### config.mk
export PLATFORM = ihp-sg13g2
export DESIGN_NAME = alu_pipe_flat
export DESIGN_NICKNAME = d
export VERILOG_FILES = /design/src/rtl/alu_pkg.sv /design/src/rtl/alu_pipe_if.sv /design/src/rtl/alu_core.sv /design/src/rtl/alu_pipe.sv /design/src/flat_wrapper.sv
export SDC_FILE = /design/constraint.sdc
export NUM_CORES = 1
export LEC_CHECK = 0
export ABC_AREA = 1
export BUFFER_PORTS_ARGS = -buffer_cell sg13g2_buf_2
export CAP_MARGIN = 25
export CORE_AREA = 20 20 94 97
export DETAILED_ROUTE_END_ITERATION = 10
export DIE_AREA = 0 0 114 117
export PLACE_DENSITY = 0.78
export SYNTH_ARGS = -nofsm -noshare
export SYNTH_HDL_FRONTEND = slang
export SYNTH_SLANG_ARGS = --single-unit
### constraint.sdc
create_clock -name clk -period 3.65 [get_ports clk]
set_input_delay 0.73 -clock clk [delete_from_list [all_inputs] [get_ports clk]]
set_output_delay 0.73 -clock clk [all_outputs]
set_load 0.05 [all_outputs]
### src/rtl/alu_pkg.sv
// alu_pkg: shared constants for the alu_pipe slice.
//   DATA_W    - operand / result width (fixed at 8)
//   OP_W      - opcode width
//   alu_op_e  - 3-bit opcode encoding, OP_ADD .. OP_SHR
package alu_pkg;

    localparam int DATA_W = 8;
    localparam int OP_W   = 3;

    typedef enum logic [OP_W-1:0] {
        OP_ADD = 3'b000,
        OP_SUB = 3'b001,
        OP_AND = 3'b010,
        OP_OR  = 3'b011,
        OP_XOR = 3'b100,
        OP_NOT = 3'b101,
        OP_SHL = 3'b110,
        OP_SHR = 3'b111
    } alu_op_e;

endpackage : alu_pkg

### src/rtl/alu_pipe_if.sv
// alu_pipe_if: operand/opcode request and result bundle for alu_pipe.
//   A, B     - unsigned operands
//   control  - opcode (alu_op_e encoding)
//   ALU_out  - registered result
//   Cout     - registered carry/flag
// Modports: master drives operands and reads results; slave is the ALU side.
interface alu_pipe_if;
    import alu_pkg::*;

    logic [DATA_W-1:0] A;
    logic [DATA_W-1:0] B;
    logic [OP_W-1:0]   control;
    logic [DATA_W-1:0] ALU_out;
    logic              Cout;

    modport master (
        output A,
        output B,
        output control,
        input  ALU_out,
        input  Cout
    );

    modport slave (
        input  A,
        input  B,
        input  control,
        output ALU_out,
        output Cout
    );

endinterface : alu_pipe_if

### src/rtl/alu_core.sv
// alu_core: purely combinational 8-bit ALU.
//   a, b   - unsigned operands
//   op     - opcode
//   result - operation result (mod 256)
//   cout   - carry out for ADD/SUB, shifted-out bit for shifts, else 0
module alu_core
    import alu_pkg::*;
(
    input  logic [DATA_W-1:0] a,
    input  logic [DATA_W-1:0] b,
    input  alu_op_e           op,
    output logic [DATA_W-1:0] result,
    output logic              cout
);

    // One extra bit on each sum catches the carry out of bit 7.
    logic [DATA_W:0] sum_add;
    logic [DATA_W:0] sum_sub;

    // Subtraction as A + ~B + 1, so its carry means "no borrow" (A >= B).
    assign sum_add = {1'b0, a} + {1'b0, b};
    assign sum_sub = {1'b0, a} + {1'b0, ~b} + {{DATA_W{1'b0}}, 1'b1};

    always_comb begin
        result = '0;
        cout   = 1'b0;
        case (op)
            OP_ADD: begin
                result = sum_add[DATA_W-1:0];
                cout   = sum_add[DATA_W];
            end
            OP_SUB: begin
                result = sum_sub[DATA_W-1:0];
                cout   = sum_sub[DATA_W];
            end
            OP_AND: result = a & b;
            OP_OR:  result = a | b;
            OP_XOR: result = a ^ b;
            OP_NOT: result = ~a;
            OP_SHL: begin
                result = {a[DATA_W-2:0], 1'b0};
                cout   = a[DATA_W-1];
            end
            OP_SHR: begin
                result = {1'b0, a[DATA_W-1:1]};
                cout   = a[0];
            end
            default: begin
                result = '0;
                cout   = 1'b0;
            end
        endcase
    end

endmodule : alu_core

### src/rtl/alu_pipe.sv
// alu_pipe: two-stage pipelined 8-bit ALU.
//   clk    - system clock, rising edge
//   rst_n  - asynchronous active-low reset; clears both stages
//   bus    - alu_pipe_if.slave: A, B, control in; ALU_out, Cout out
// Inputs are registered on one edge, the alu_core result on the next, so a
// result appears two edges after its operands are sampled, one per cycle.
module alu_pipe
    import alu_pkg::*;
(
    input  logic       clk,
    input  logic       rst_n,
    alu_pipe_if.slave  bus
);

    logic [DATA_W-1:0] s1_a;
    logic [DATA_W-1:0] s1_b;
    alu_op_e           s1_op;

    logic [DATA_W-1:0] core_result;
    logic              core_cout;

    // ---- stage 1: capture operands and opcode ----
    always_ff @(posedge clk or negedge rst_n) begin
        if (!rst_n) begin
            s1_a  <= '0;
            s1_b  <= '0;
            s1_op <= OP_ADD;
        end else begin
            s1_a  <= bus.A;
            s1_b  <= bus.B;
            s1_op <= alu_op_e'(bus.control);
        end
    end

    alu_core u_core (
        .a      (s1_a),
        .b      (s1_b),
        .op     (s1_op),
        .result (core_result),
        .cout   (core_cout)
    );

    // ---- stage 2: register result and flag ----
    always_ff @(posedge clk or negedge rst_n) begin
        if (!rst_n) begin
            bus.ALU_out <= '0;
            bus.Cout    <= 1'b0;
        end else begin
            bus.ALU_out <= core_result;
            bus.Cout    <= core_cout;
        end
    end

endmodule : alu_pipe

### src/flat_wrapper.sv
// flat-port wrapper written by rule: the top's interface ports become plain ports
module alu_pipe_flat import alu_pkg::*;
  (clk, rst_n, bus_A, bus_B, bus_control, bus_ALU_out, bus_Cout);
  alu_pipe_if bus_i ();
  input  logic clk;
  input  logic rst_n;
  input wire logic [$bits(bus_i.A)-1:0] bus_A;
  input wire logic [$bits(bus_i.B)-1:0] bus_B;
  input wire logic [$bits(bus_i.control)-1:0] bus_control;
  output wire logic [$bits(bus_i.ALU_out)-1:0] bus_ALU_out;
  output wire logic [$bits(bus_i.Cout)-1:0] bus_Cout;
  assign bus_i.A = bus_A;
  assign bus_i.B = bus_B;
  assign bus_i.control = bus_control;
  assign bus_ALU_out = bus_i.ALU_out;
  assign bus_Cout = bus_i.Cout;
  alu_pipe u_core (.clk(clk), .rst_n(rst_n), .bus(bus_i));
endmodule
==> flow_metrics.env, run 1 <==
export IMPL_area_growth_pct=12.4
export IMPL_synth_xor_area_frac=0.0554
export IMPL_synthFlopType="dfrbpq_1"
export IMPL_cts_resized=0
export IMPL_reg2regPathDepth=15
export IMPL_synthSimpleGateAreaFrac=0.295
export IMPL_drt_iter0_drc=103
export IMPL_io_pins=30
export IMPL_taps=0
export IMPL_tritoncts="built"
export IMPL_fmax_mhz=708
export IMPL_fin_cells=235
export IMPL_drv_cap=0
export IMPL_slowest_stage="dfrbpq_1"
export IMPL_worst_slew_pin_transition_ns=0.612
export IMPL_die_area_mm2=0.0133
export IMPL_drive_gt1_frac=0.213
export IMPL_synth_most_common_cell="nand2_1"
export IMPL_vias=1359
export IMPL_finalHoldViolations=0
export IMPL_multiInputGateArea_mm2=0.00135
export IMPL_relSlewSlack=0.756
export IMPL_synth_comb_area_leader="simple AND/OR/NAND/NOR gates"
export IMPL_metal3WireLength_um=2200
export IMPL_p_per_area_mw_per_mm2=204
export IMPL_finalSetupTns_ns=0
export IMPL_fillerInstances=295
export IMPL_dp_hpwl_um=3740
export IMPL_drv_fanout=0
export IMPL_wl_metal4_um=145
export IMPL_arrival_ns=1.50
export IMPL_grt_pass1_vias=1310
export IMPL_whs_path_depth=2
export IMPL_synth_compound_area_frac=0.118
export IMPL_start_util=0.547
export IMPL_hp_start="u_core.s1_b[0]"
export IMPL_cp_max_fo=6
export IMPL_power_frac_comb=0.163
export IMPL_syn_avg_cell_area_um2=14.6
export IMPL_reg2reg_slack_ns=2.24
export IMPL_maxSlewViolCount=0
export IMPL_p_int_w=0.000522
export IMPL_grt_overflow=0
export IMPL_yosysWarnings=1
export IMPL_die_width_um=114
export IMPL_clk_latency_ns=0.20
export IMPL_register_area_mm2=0.00137
export IMPL_synthDistinctLibCells=22
export IMPL_crit_type="reg2reg"
export IMPL_cts_buffer_depth=2
export IMPL_required_ns=3.74
export IMPL_syn_cell_area_mm2=0.00288
export IMPL_period_share=0.387
export IMPL_sw_frac_of_total=0.208
export IMPL_synthCells=198
export IMPL_wl_per_cell_um=20.2
export IMPL_critPathTopFamily="simple AND/OR/NAND/NOR gates"
export IMPL_seq_power_share=0.671
export IMPL_status="finished, final reports clean"
export IMPL_cts_buffers=5
export IMPL_reg2reg_from="u_core.s1_a[2]"
export IMPL_htree_num_levels=2
export IMPL_synthTopCellsByArea="dfrbpq_1 (48%), nand2_1 (8.1%), inv_1 (5.3%)"
export IMPL_highest_signal_layer="Metal4"
export IMPL_slowest_delay_ns=0.25
export IMPL_cp_end_kind="register"
export IMPL_period_minus_slack_ns=1.41
export IMPL_wl_metal2_um=2400
export IMPL_synthTopCellsByCount="nand2_1 (32), dfrbpq_1 (28), inv_1 (28)"
export IMPL_ys_ff_latch=28
export IMPL_cpMostUsedCell="nand2_2"
export IMPL_finalNetCount=258
export IMPL_num_rows=19
export IMPL_rsz0062_at_grt="false"
export IMPL_yosysSeqAreaShare=0.476
export IMPL_p_leak_nw=141
export IMPL_syn_nets=219
export IMPL_yosys_area_top_type_share=0.476
export IMPL_first_pass_iters=4
export IMPL_hold_buffers=0
export IMPL_grt_pass1_wl_um=7610
export IMPL_ir_worst_vdd_mv=1.28
export IMPL_min_to="u_core.bus.ALU_out[0]"
export IMPL_synth_area_leader_cell="dfrbpq_1"
export IMPL_clock_skew_ns=0.00746
export IMPL_die_height_um=117
export IMPL_final_setup_viol_count=0
export IMPL_drc=0
export IMPL_clk_pin_slew_ns=0.05
export IMPL_place_gp_congestion=0.515
export IMPL_grt_usage=0.0516
export IMPL_crit_buf_inv=0
export IMPL_cts_sinks=28
export IMPL_cts_setup_buffers=0
export IMPL_antenna_left=0
export IMPL_synthMuxAreaShare=0
export IMPL_port_buffers=29
export IMPL_hp_class="reg2reg"
export IMPL_p_sw_w=0.000138
export IMPL_start_kind="register"
export IMPL_grt_max_degree=9
export IMPL_diodes=0
export IMPL_r2r_end="u_core.bus.ALU_out[7]"
export IMPL_cts_root_buffer="buf_4"
export IMPL_antenna_found_initial=0
export IMPL_core_mm2=0.00527
export IMPL_dp_cells=230
export IMPL_clockPowerShare=0.166
export IMPL_drt_wl_total_um=4750
export IMPL_final_util=0.614
export IMPL_crit_chain="xor2_1, nand3_1, nand2_2, nand2b_2, nand2_2, nand2_2, nand2_2, nand2_2, nand2_2, nand2_2, nand2_2, nand2_2, nor2b_1, nor2b_1, nand2_1"
export IMPL_via_per_inst=5.78
worst register-to-register path: cells and delay by family (launching register included):
kind / cells / stage delay [ns]
xor+xnor: 1 / 0.21
flops: 1 / 0.25
simple gates: 14 / 0.86
power by group through the flow:
| stage | clock (W) | sequential (W) | combinational (W) |
|---|---|---|---|
| floorplan | 0 | 0.000468 | 0.0000541 |
| global placement | 0 | 0.000447 | 0.000107 |
| detailed placement | 0 | 0.000447 | 0.000108 |
| CTS | 0.000114 | 0.000442 | 0.000108 |
| global route | 0.000124 | 0.000444 | 0.000118 |
| finish | 0.000110 | 0.000443 | 0.000107 |
per-layer routing:
layer | GRT usage | vias up
Metal2 | 0.126 | 574
Metal5 | 0 | -
Metal3 | 0.0846 | 26
Metal1 | - | 759
Metal4 | 0 | 0
state kept, by name, summed over array words and instances (netlist names):
name / flops
u_core.s1_a: 8
u_core.s1_b: 8
u_core.s1_op: 3
u_core.bus.ALU_out: 8
u_core.bus.Cout: 1
how the worst max path moves through the flow:
stage / to / depth (start not counted) / start / slack [ns]
after floorplan: u_core.bus.ALU_out[7] / 15 / u_core.s1_a[2] / 2.39
after global placement: u_core.bus.ALU_out[7] / 15 / u_core.s1_a[2] / 2.26
after detailed placement: u_core.bus.ALU_out[1] / 3 / rst_n / 2.24
after CTS: u_core.bus.ALU_out[7] / 15 / u_core.s1_a[1] / 2.23
after global routing: u_core.bus.ALU_out[7] / 16 / u_core.s1_a[1] / 2.03
final: u_core.bus.ALU_out[7] / 15 / u_core.s1_a[2] / 2.24
layout by cell type, fill, tap and decap left out, types with 2 or more instances in the layout:
cell / netlist / routed
a21oi_1: 5 / 5
a221oi_1: 3 / 3
a22oi_1: 14 / 14
and2_1: 4 / 4
buf_1: 1 / 4
buf_2: 0 / 29
buf_4: 0 / 5
dfrbpq_1: 28 / 28
inv_1: 28 / 28
nand2_1: 32 / 32
nand2_2: 14 / 14
nand2b_1: 5 / 5
nand3_1: 16 / 16
nand4_1: 4 / 4
nor2_1: 9 / 9
nor2b_1: 2 / 2
nor3_1: 7 / 7
o21ai_1: 11 / 11
xnor2_1: 9 / 9
xor2_1: 2 / 2
cell families (layout without fill, tap and decap cells):
logic type | count (synthesis) | in the layout
xor+xnor | 11 | 11
buf+inv | 29 | 66
simple gates | 97 | 97
compound gates | 33 | 33
flops | 28 | 28
stage by stage:
step	setup slack [ns]	total power (W)	area [um^2]	hold WS [ns]
finish	2.24	0.000660	3240	0.363
global route	2.03	0.000686	3240	0.398
CTS	2.23	0.000665	3240	0.371
detailed placement	2.24	0.000555	3170	0.336
global placement	2.26	0.000554	3170	0.340
floorplan	2.39	0.000522	2880	0.318
layout make-up:
class,instances,area share
Timing Repair Buffer,33,0.0901
Clock buffer,5,0.0224
Sequential cell,28,0.423
Inverter,28,0.0470
Multi-Input combinational cell,141,0.417
Power figures use the tool's default switching activity.
==> inputs of run 2 (changes only) <==
--- a/config.mk
+++ b/config.mk
@@ -5,13 +5,13 @@
 export SDC_FILE = /design/constraint.sdc
 export NUM_CORES = 1
 export LEC_CHECK = 0
-export ABC_AREA = 1
+export ABC_AREA = 0
 export BUFFER_PORTS_ARGS = -buffer_cell sg13g2_buf_2
 export CAP_MARGIN = 25
-export CORE_AREA = 20 20 94 97
+export CORE_AREA = 20 20 103 106
 export DETAILED_ROUTE_END_ITERATION = 10
-export DIE_AREA = 0 0 114 117
-export PLACE_DENSITY = 0.78
+export DIE_AREA = 0 0 123 126
+export PLACE_DENSITY = 0.75
 export SYNTH_ARGS = -nofsm -noshare
 export SYNTH_HDL_FRONTEND = slang
 export SYNTH_SLANG_ARGS = --single-unit
==> constraint.sdc (replaced) <==
create_clock -name clk -period 1.26 [get_ports clk]
set_input_delay 0.252 -clock clk [delete_from_list [all_inputs] [get_ports clk]]
set_output_delay 0.252 -clock clk [all_outputs]
set_load 0.05 [all_outputs]
==> run 2 against run 1 <==
Against the previous run:
- the run now ends with negative setup slack unresolved
- clock power increased to 3.0 times the previous value
- non-clock buffer count increased by 46
- sequential cell count unchanged
- fmax increased by 8.9%
- sequential power increased to 2.9 times the previous value
- clock-buffer cell count unchanged
- cell count increased by 34%
==> flow_metrics.env, run 2 <==
export IMPL_finalNetCount=337
export IMPL_area_growth_pct=17.6
export IMPL_syn_cell_area_mm2=0.00344
export IMPL_arrival_ns=1.37
export IMPL_yosysWarnings=1
export IMPL_drv_fanout=0
export IMPL_taps=0
export IMPL_p_int_w=0.00157
export IMPL_cts_sinks=28
export IMPL_dp_cells=306
export IMPL_die_area_mm2=0.0155
export IMPL_num_rows=22
export IMPL_clockPowerShare=0.161
export IMPL_maxSlewViolCount=0
export IMPL_status="finished, violations left"
export IMPL_dp_hpwl_um=5400
export IMPL_start_util=0.501
export IMPL_fin_ws_ns=-0.0375
export IMPL_violations="negative setup slack"
export IMPL_grt_pass1_wl_um=11000
export IMPL_top_regs="u_core.bus.ALU_out: 8 flops, u_core.s1_a: 8 flops, u_core.s1_b: 8 flops"
export IMPL_p_per_area_mw_per_mm2=503
export IMPL_cp_max_fo=5
export IMPL_core_mm2=0.00687
export IMPL_slowest_stage="dfrbpq_2"
export IMPL_finalHoldViolations=0
export IMPL_synth_area_leader_cell="dfrbpq_1"
export IMPL_cpMostUsedCell="o21ai_1"
export IMPL_crit_type="reg2reg"
export IMPL_grt_overflow=0
export IMPL_diodes=0
export IMPL_relSlewSlack=0.901
export IMPL_yosys_area_top_type_share=0.399
export IMPL_port_buffers=29
export IMPL_hp_class="in2reg"
export IMPL_start_kind="register"
export IMPL_synthDistinctLibCells=29
export IMPL_drt_wl_total_um=6870
export IMPL_htree_num_levels=2
export IMPL_p_total_w=0.00203
export IMPL_rsz0062_at_grt="true"
export IMPL_fin_cells=314
export IMPL_place_gp_congestion=0.491
export IMPL_grt_pass1_vias=1841
export IMPL_die_height_um=126
export IMPL_cts_root_buffer="buf_4"
export IMPL_io_pins=30
export IMPL_synthTopCellsByCount="o21ai_1 (29), dfrbpq_1 (28), nand2_1 (25)"
export IMPL_dp_slack_ns=-0.0206
export IMPL_final_setup_viol_count=2
export IMPL_p_leak_nw=193
export IMPL_clk_latency_ns=0.20
export IMPL_sw_frac_of_total=0.228
export IMPL_crit_chain="nand2b_1, a221oi_1, o21ai_1, buf_1, nand3_1, a21o_1, mux2_1, o21ai_1"
export IMPL_antenna_found_initial=0
export IMPL_ir_worst_vdd_mv=6.18
export IMPL_grt_max_degree=9
export IMPL_stdcell_area_mm2=0.00405
export IMPL_hold_ws_ns=0.131
export IMPL_grt_usage=0.0613
export IMPL_period_minus_slack_ns=1.30
export IMPL_syn_nets=264
export IMPL_fmax_mhz=771
export IMPL_first_pass_iters=4
export IMPL_die_width_um=123
export IMPL_power_frac_comb=0.208
export IMPL_synth_most_common_cell="o21ai_1"
export IMPL_fillerInstances=399
export IMPL_syn_avg_cell_area_um2=14.2
export IMPL_required_ns=1.33
export IMPL_clock_skew_ns=0.00690
export IMPL_yosysSeqAreaShare=0.399
export IMPL_tritoncts="built"
export IMPL_antenna_left=0
export IMPL_final_cell_mix="buf_1 (45), buf_2 (34), o21ai_1 (29)"
export IMPL_wl_per_cell_um=21.9
export IMPL_place_area_mm2=0.00392
export IMPL_cts_buffer_depth=2
export IMPL_final_common_cell="buf_1"
export IMPL_via_per_inst=6.29
export IMPL_seq_power_share=0.631
export IMPL_vias=1976
export IMPL_ys_ff_latch=28
export IMPL_drive_gt1_frac=0.159
export IMPL_drv_cap=0
export IMPL_cts_buffers=5
export IMPL_slowest_delay_ns=0.20
export IMPL_synthCells=243
export IMPL_p_sw_w=0.000464
export IMPL_synthTopCellsByArea="dfrbpq_1 (40%), o21ai_1 (7.6%), a21oi_1 (5.3%)"
export IMPL_drc=0
export IMPL_cp_end_kind="register"
export IMPL_period_share=1.03
export IMPL_worst_slew_pin_transition_ns=0.248
export IMPL_synthFlopType="dfrbpq_1"
export IMPL_drt_iter0_drc=165
export IMPL_clk_pin_slew_ns=0.05
==> run 2: cell types whose count changed after synthesis, moves of 7 or more <==
cell     change
nand2_2     -14
nand2_1      -7
inv_1       -19
nor2_1      +15
xor2_1       +7
a21oi_1     +15
o21ai_1     +18
==> run 2: path summary, 6_finish.rpt <==
check	start	to	slack, ns	cells after the start
worst min-delay path	bus_B[4]	u_core.s1_b[4]	0.13	1
worst max register to register	u_core.s1_a[1]	u_core.bus.ALU_out[5]	-0.04	8
max in group asynchronous	rst_n	u_core.s1_a[3]	0.67	2
min in group asynchronous	rst_n	u_core.s1_b[1]	0.28	1
worst min register to register	u_core.s1_op[1]	u_core.bus.ALU_out[1]	0.35	1
worst max-delay path	u_core.s1_a[1]	u_core.bus.ALU_out[5]	-0.04	8
==> run 2: area by class of cell <==
cell class	instances	area, um^2	area share
multi-input combinational	193	1910	0.472
sequential	28	1380	0.341
timing repair buffer	79	635	0.157
clock buffer	5	72.6	0.0179
inverter	9	49.0	0.0121
==> run 2: kinds of logic (layout without fill, tap and decap cells) <==
family                 count (synthesis)  after routing  synth area share
AO/OA/AOI/OAI                         73             73             0.215
flip-flops                            28             28             0.399
XOR/XNOR                              13             13            0.0549
multiplexers                           4              4            0.0211
AND/OR/NAND/NOR                      103            103             0.256
buffers and inverters                 22             93            0.0543
==> run 2: stage by stage <==
| step | util | TNS (ns) |
|---|---|---|
| CTS | 0.582 | 0 |
| detailed placement | 0.570 | -0.0375 |
| floorplan | - | 0 |
| finish | 0.589 | -0.0579 |
| global route | 0.589 | -0.355 |
| global placement | 0.570 | 0 |
==> run 2: critical path: cells and delay by family, from the launching register on <==
kind                   cells  cell delay (ns)
AO/OA/AOI/OAI              4             0.54
buffers and inverters      1             0.10
flip-flops                 1             0.20
multiplexers               1             0.17
AND/OR/NAND/NOR            2             0.14
==> run 2: layer usage <==
metal	vias to the layer above	wire length [um]	track usage	part of all wire
Metal5	-	0	0	0
Metal2	879	3690	0.166	0.54
Metal3	83	2830	0.0897	0.41
Metal1	1014	-	-	-
Metal4	0	351	0	0.051
==> run 2: timing repair <==
item,in CTS,in global routing
hold buffers,0,0
setup buffers,0,3
setup endpoints to repair,3,5
resized for setup,4,5
gates cloned,0,0
pin swaps,4,7
==> run 2: power by group through the flow <==
| stage | combinational (W) | clock, W | sequential, W |
|---|---|---|---|
| after floorplan | 0.000219 | 0 | 0.00135 |
| after global placement | 0.000400 | 0 | 0.00129 |
| after detailed placement | 0.000409 | 0 | 0.00129 |
| after CTS | 0.000412 | 0.000339 | 0.00128 |
| after global routing | 0.000459 | 0.000369 | 0.00129 |
| final | 0.000423 | 0.000328 | 0.00128 |
==> inputs of run 3 (changes only) <==
--- a/config.mk
+++ b/config.mk
@@ -6,12 +6,13 @@
 export NUM_CORES = 1
 export LEC_CHECK = 0
 export ABC_AREA = 0
+export ABC_CLOCK_PERIOD_IN_PS = 1260
 export BUFFER_PORTS_ARGS = -buffer_cell sg13g2_buf_2
 export CAP_MARGIN = 25
-export CORE_AREA = 20 20 103 106
+export CORE_AREA = 20 20 112 97
 export DETAILED_ROUTE_END_ITERATION = 10
-export DIE_AREA = 0 0 123 126
-export PLACE_DENSITY = 0.75
+export DIE_AREA = 0 0 132 117
+export PLACE_DENSITY = 0.76
 export SYNTH_ARGS = -nofsm -noshare
 export SYNTH_HDL_FRONTEND = slang
 export SYNTH_SLANG_ARGS = --single-unit
==> run 3 against run 2 <==
Against the previous run:
- the run still ends with negative setup slack unresolved
- first-iteration DRC count is 21% lower
- sequential power hardly changed
- non-clock buffer count is 6 lower
- cell area is 1.5% lower
- clock-buffer cell count stayed put
- register-to-register slack better by 0.03 ns
- critical path depth stayed put
- via count is 2.8% lower
- utilization is 1.6 points higher
- fmax is 2.7% higher
- sequential cell count stayed put
- largest cell class unchanged
==> flow_metrics.env, run 3 (synthesis gave the netlist of run 2 again) <==
export IMPL_status="finished, violations left"
export IMPL_violations="negative setup slack"
export IMPL_hp_start="bus_B[2]"
export IMPL_slowest_delay_ns=0.20
export IMPL_drc=0
export IMPL_dp_hpwl_um=5350
export IMPL_die_area_mm2=0.0154
export IMPL_worst_slew_pin_transition_ns=0.271
export IMPL_crit_buf_inv=1
export IMPL_ir_worst_vdd_mv=4.66
export IMPL_cts_sinks=28
export IMPL_slowest_stage="dfrbpq_2"
export IMPL_tritoncts="built"
export IMPL_critPathTopFamily="simple AND/OR/NAND/NOR gates"
export IMPL_hold_ws_ns=0.142
export IMPL_drive_gt1_frac=0.149
export IMPL_taps=0
export IMPL_place_gp_congestion=0.490
export IMPL_clock_skew_ns=0.00289
export IMPL_vias=1920
export IMPL_final_setup_viol_count=1
export IMPL_fin_ws_ns=-0.00312
export IMPL_clk_latency_ns=0.19
export IMPL_io_pins=30
export IMPL_stdcell_area_mm2=0.00398
export IMPL_first_pass_iters=4
export IMPL_die_height_um=117
export IMPL_required_ns=1.34
export IMPL_grt_pass1_wl_um=10900
export IMPL_maxSlewViolCount=0
export IMPL_cts_buffer_depth=2
export IMPL_grt_max_degree=9
export IMPL_wl_per_cell_um=21.8
export IMPL_clk_pin_slew_ns=0.05
export IMPL_final_cell_mix="buf_1 (41), buf_2 (32), o21ai_1 (29)"
export IMPL_p_per_area_mw_per_mm2=505
export IMPL_grtUsagemetal2=0.143
export IMPL_grt_pass1_vias=1819
export IMPL_start_util=0.522
export IMPL_antenna_found_initial=0
export IMPL_drv_fanout=0
export IMPL_final_common_cell="buf_1"
export IMPL_crit_start="u_core.s1_a[1]"
export IMPL_drt_iter0_drc=131
export IMPL_reg2reg_from="u_core.s1_a[1]"
export IMPL_fmax_mhz=792
export IMPL_period_share=1.00
export IMPL_cts_buffers=5
export IMPL_arrival_ns=1.34
export IMPL_cp_max_fo=5
export IMPL_finalHoldViolations=0
export IMPL_die_width_um=132
export IMPL_start_kind="register"
export IMPL_crit_type="reg2reg"
export IMPL_gr_usage_metal3=0.103
export IMPL_top_regs="u_core.bus.ALU_out: 8 flops, u_core.s1_a: 8 flops, u_core.s1_b: 8 flops"
export IMPL_antenna_left=0
export IMPL_relSlewSlack=0.892
export IMPL_cp_end_kind="register"
export IMPL_hp_class="in2reg"
export IMPL_dp_slack_ns=-0.0162
export IMPL_cpMostUsedCell="or3_1"
export IMPL_finalSetupTns_ns=-0.00312
export IMPL_multiInputGateArea_mm2=0.00189
export IMPL_top_usage_layer="Metal2"
export IMPL_metal4_usage=0
export IMPL_crit_chain="buf_1, a22oi_1, or3_1, o21ai_1, and2_2, a21oi_1, a221oi_1, or3_1"
export IMPL_drt_wl_total_um=6710
export IMPL_period_minus_slack_ns=1.26
export IMPL_cts_root_buffer="buf_4"
export IMPL_grt_usage=0.0604
export IMPL_p_leak_nw=180
export IMPL_fillerInstances=372
export IMPL_htree_num_levels=2
export IMPL_via_per_inst=6.23
export IMPL_port_buffers=29
export IMPL_diodes=0
export IMPL_area_growth_pct=15.8
export IMPL_register_area_mm2=0.00138
export IMPL_place_area_mm2=0.00386
export IMPL_finalNetCount=331
export IMPL_num_rows=19
export IMPL_rsz0062_at_grt="true"
export IMPL_drv_cap=0
export IMPL_grt_overflow=0
export IMPL_core_mm2=0.00658
-- run 3: cell types whose count changed in the layout (fill, tap and decap cells not counted) --
cell / previous run / this run
buf_1: 45 / 41
a21oi_1: 18 / 20
a21oi_2: 2 / 0
buf_2: 34 / 32
dfrbpq_1: 24 / 23
dfrbpq_2: 4 / 5
nand2b_1: 10 / 11
nand2b_2: 1 / 0
-- run 3: what timing repair did --
| action | 4_1_cts | 5_1_grt |
|---|---|---|
| gates resized for setup | 6 | 3 |
| endpoints found under the setup margin | 4 | 5 |
| setup buffers | 0 | 4 |
| hold buffers | 0 | 0 |
| pin swaps | 3 | 11 |
-- run 3: worst paths after layout --
check                                        end  slack [ns]  cells after the start
hold reg to reg            u_core.bus.ALU_out[2]        0.47                      3
max in group asynchronous  u_core.bus.ALU_out[1]        0.67                      2
hold / removal                    u_core.s1_b[2]        0.14                      1
min in group asynchronous         u_core.s1_a[5]        0.30                      1
setup reg to reg           u_core.bus.ALU_out[6]      -0.003                      8
setup / recovery           u_core.bus.ALU_out[6]      -0.003                      8
-- run 3: layer usage --
layer | up-vias | routed length, um
Metal1 | 1007 | -
Metal2 | 827 | 3120
Metal3 | 86 | 3100
Metal4 | 0 | 491
Metal5 | - | 0
-- run 3: worst register-to-register path, stage by stage, from the launching register on --
cell,delay (ns)
dfrbpq_2,0.20
buf_1,0.07
a22oi_1,0.09
or3_1,0.18
o21ai_1,0.09
and2_2,0.17
a21oi_1,0.09
a221oi_1,0.15
or3_1,0.12
-- run 3: per-stage QoR --
stage | utilization | total power (W) | std cells
2_1_floorplan | - | 0.00157 | 243
3_3_place_gp | 0.586 | 0.00169 | 299
3_5_place_dp | 0.586 | 0.00170 | 299
4_1_cts | 0.599 | 0.00202 | 304
5_1_grt | 0.605 | 0.00210 | 308
6_report | 0.605 | 0.00201 | 308
-- run 3: layout make-up --
type | count | area share
inverter | 9 | 0.0123
timing repair buffer | 73 | 0.148
sequential | 28 | 0.347
clock buffer | 5 | 0.0182
multi-input combinational | 193 | 0.475
-- run 3: power breakdown --
part	internal (W)	total [W]	switching, W
logic	0.000163	0.000410	0.000247
clock network	0.000147	0.000318	0.000171
registers	0.00125	0.00129	0.0000303
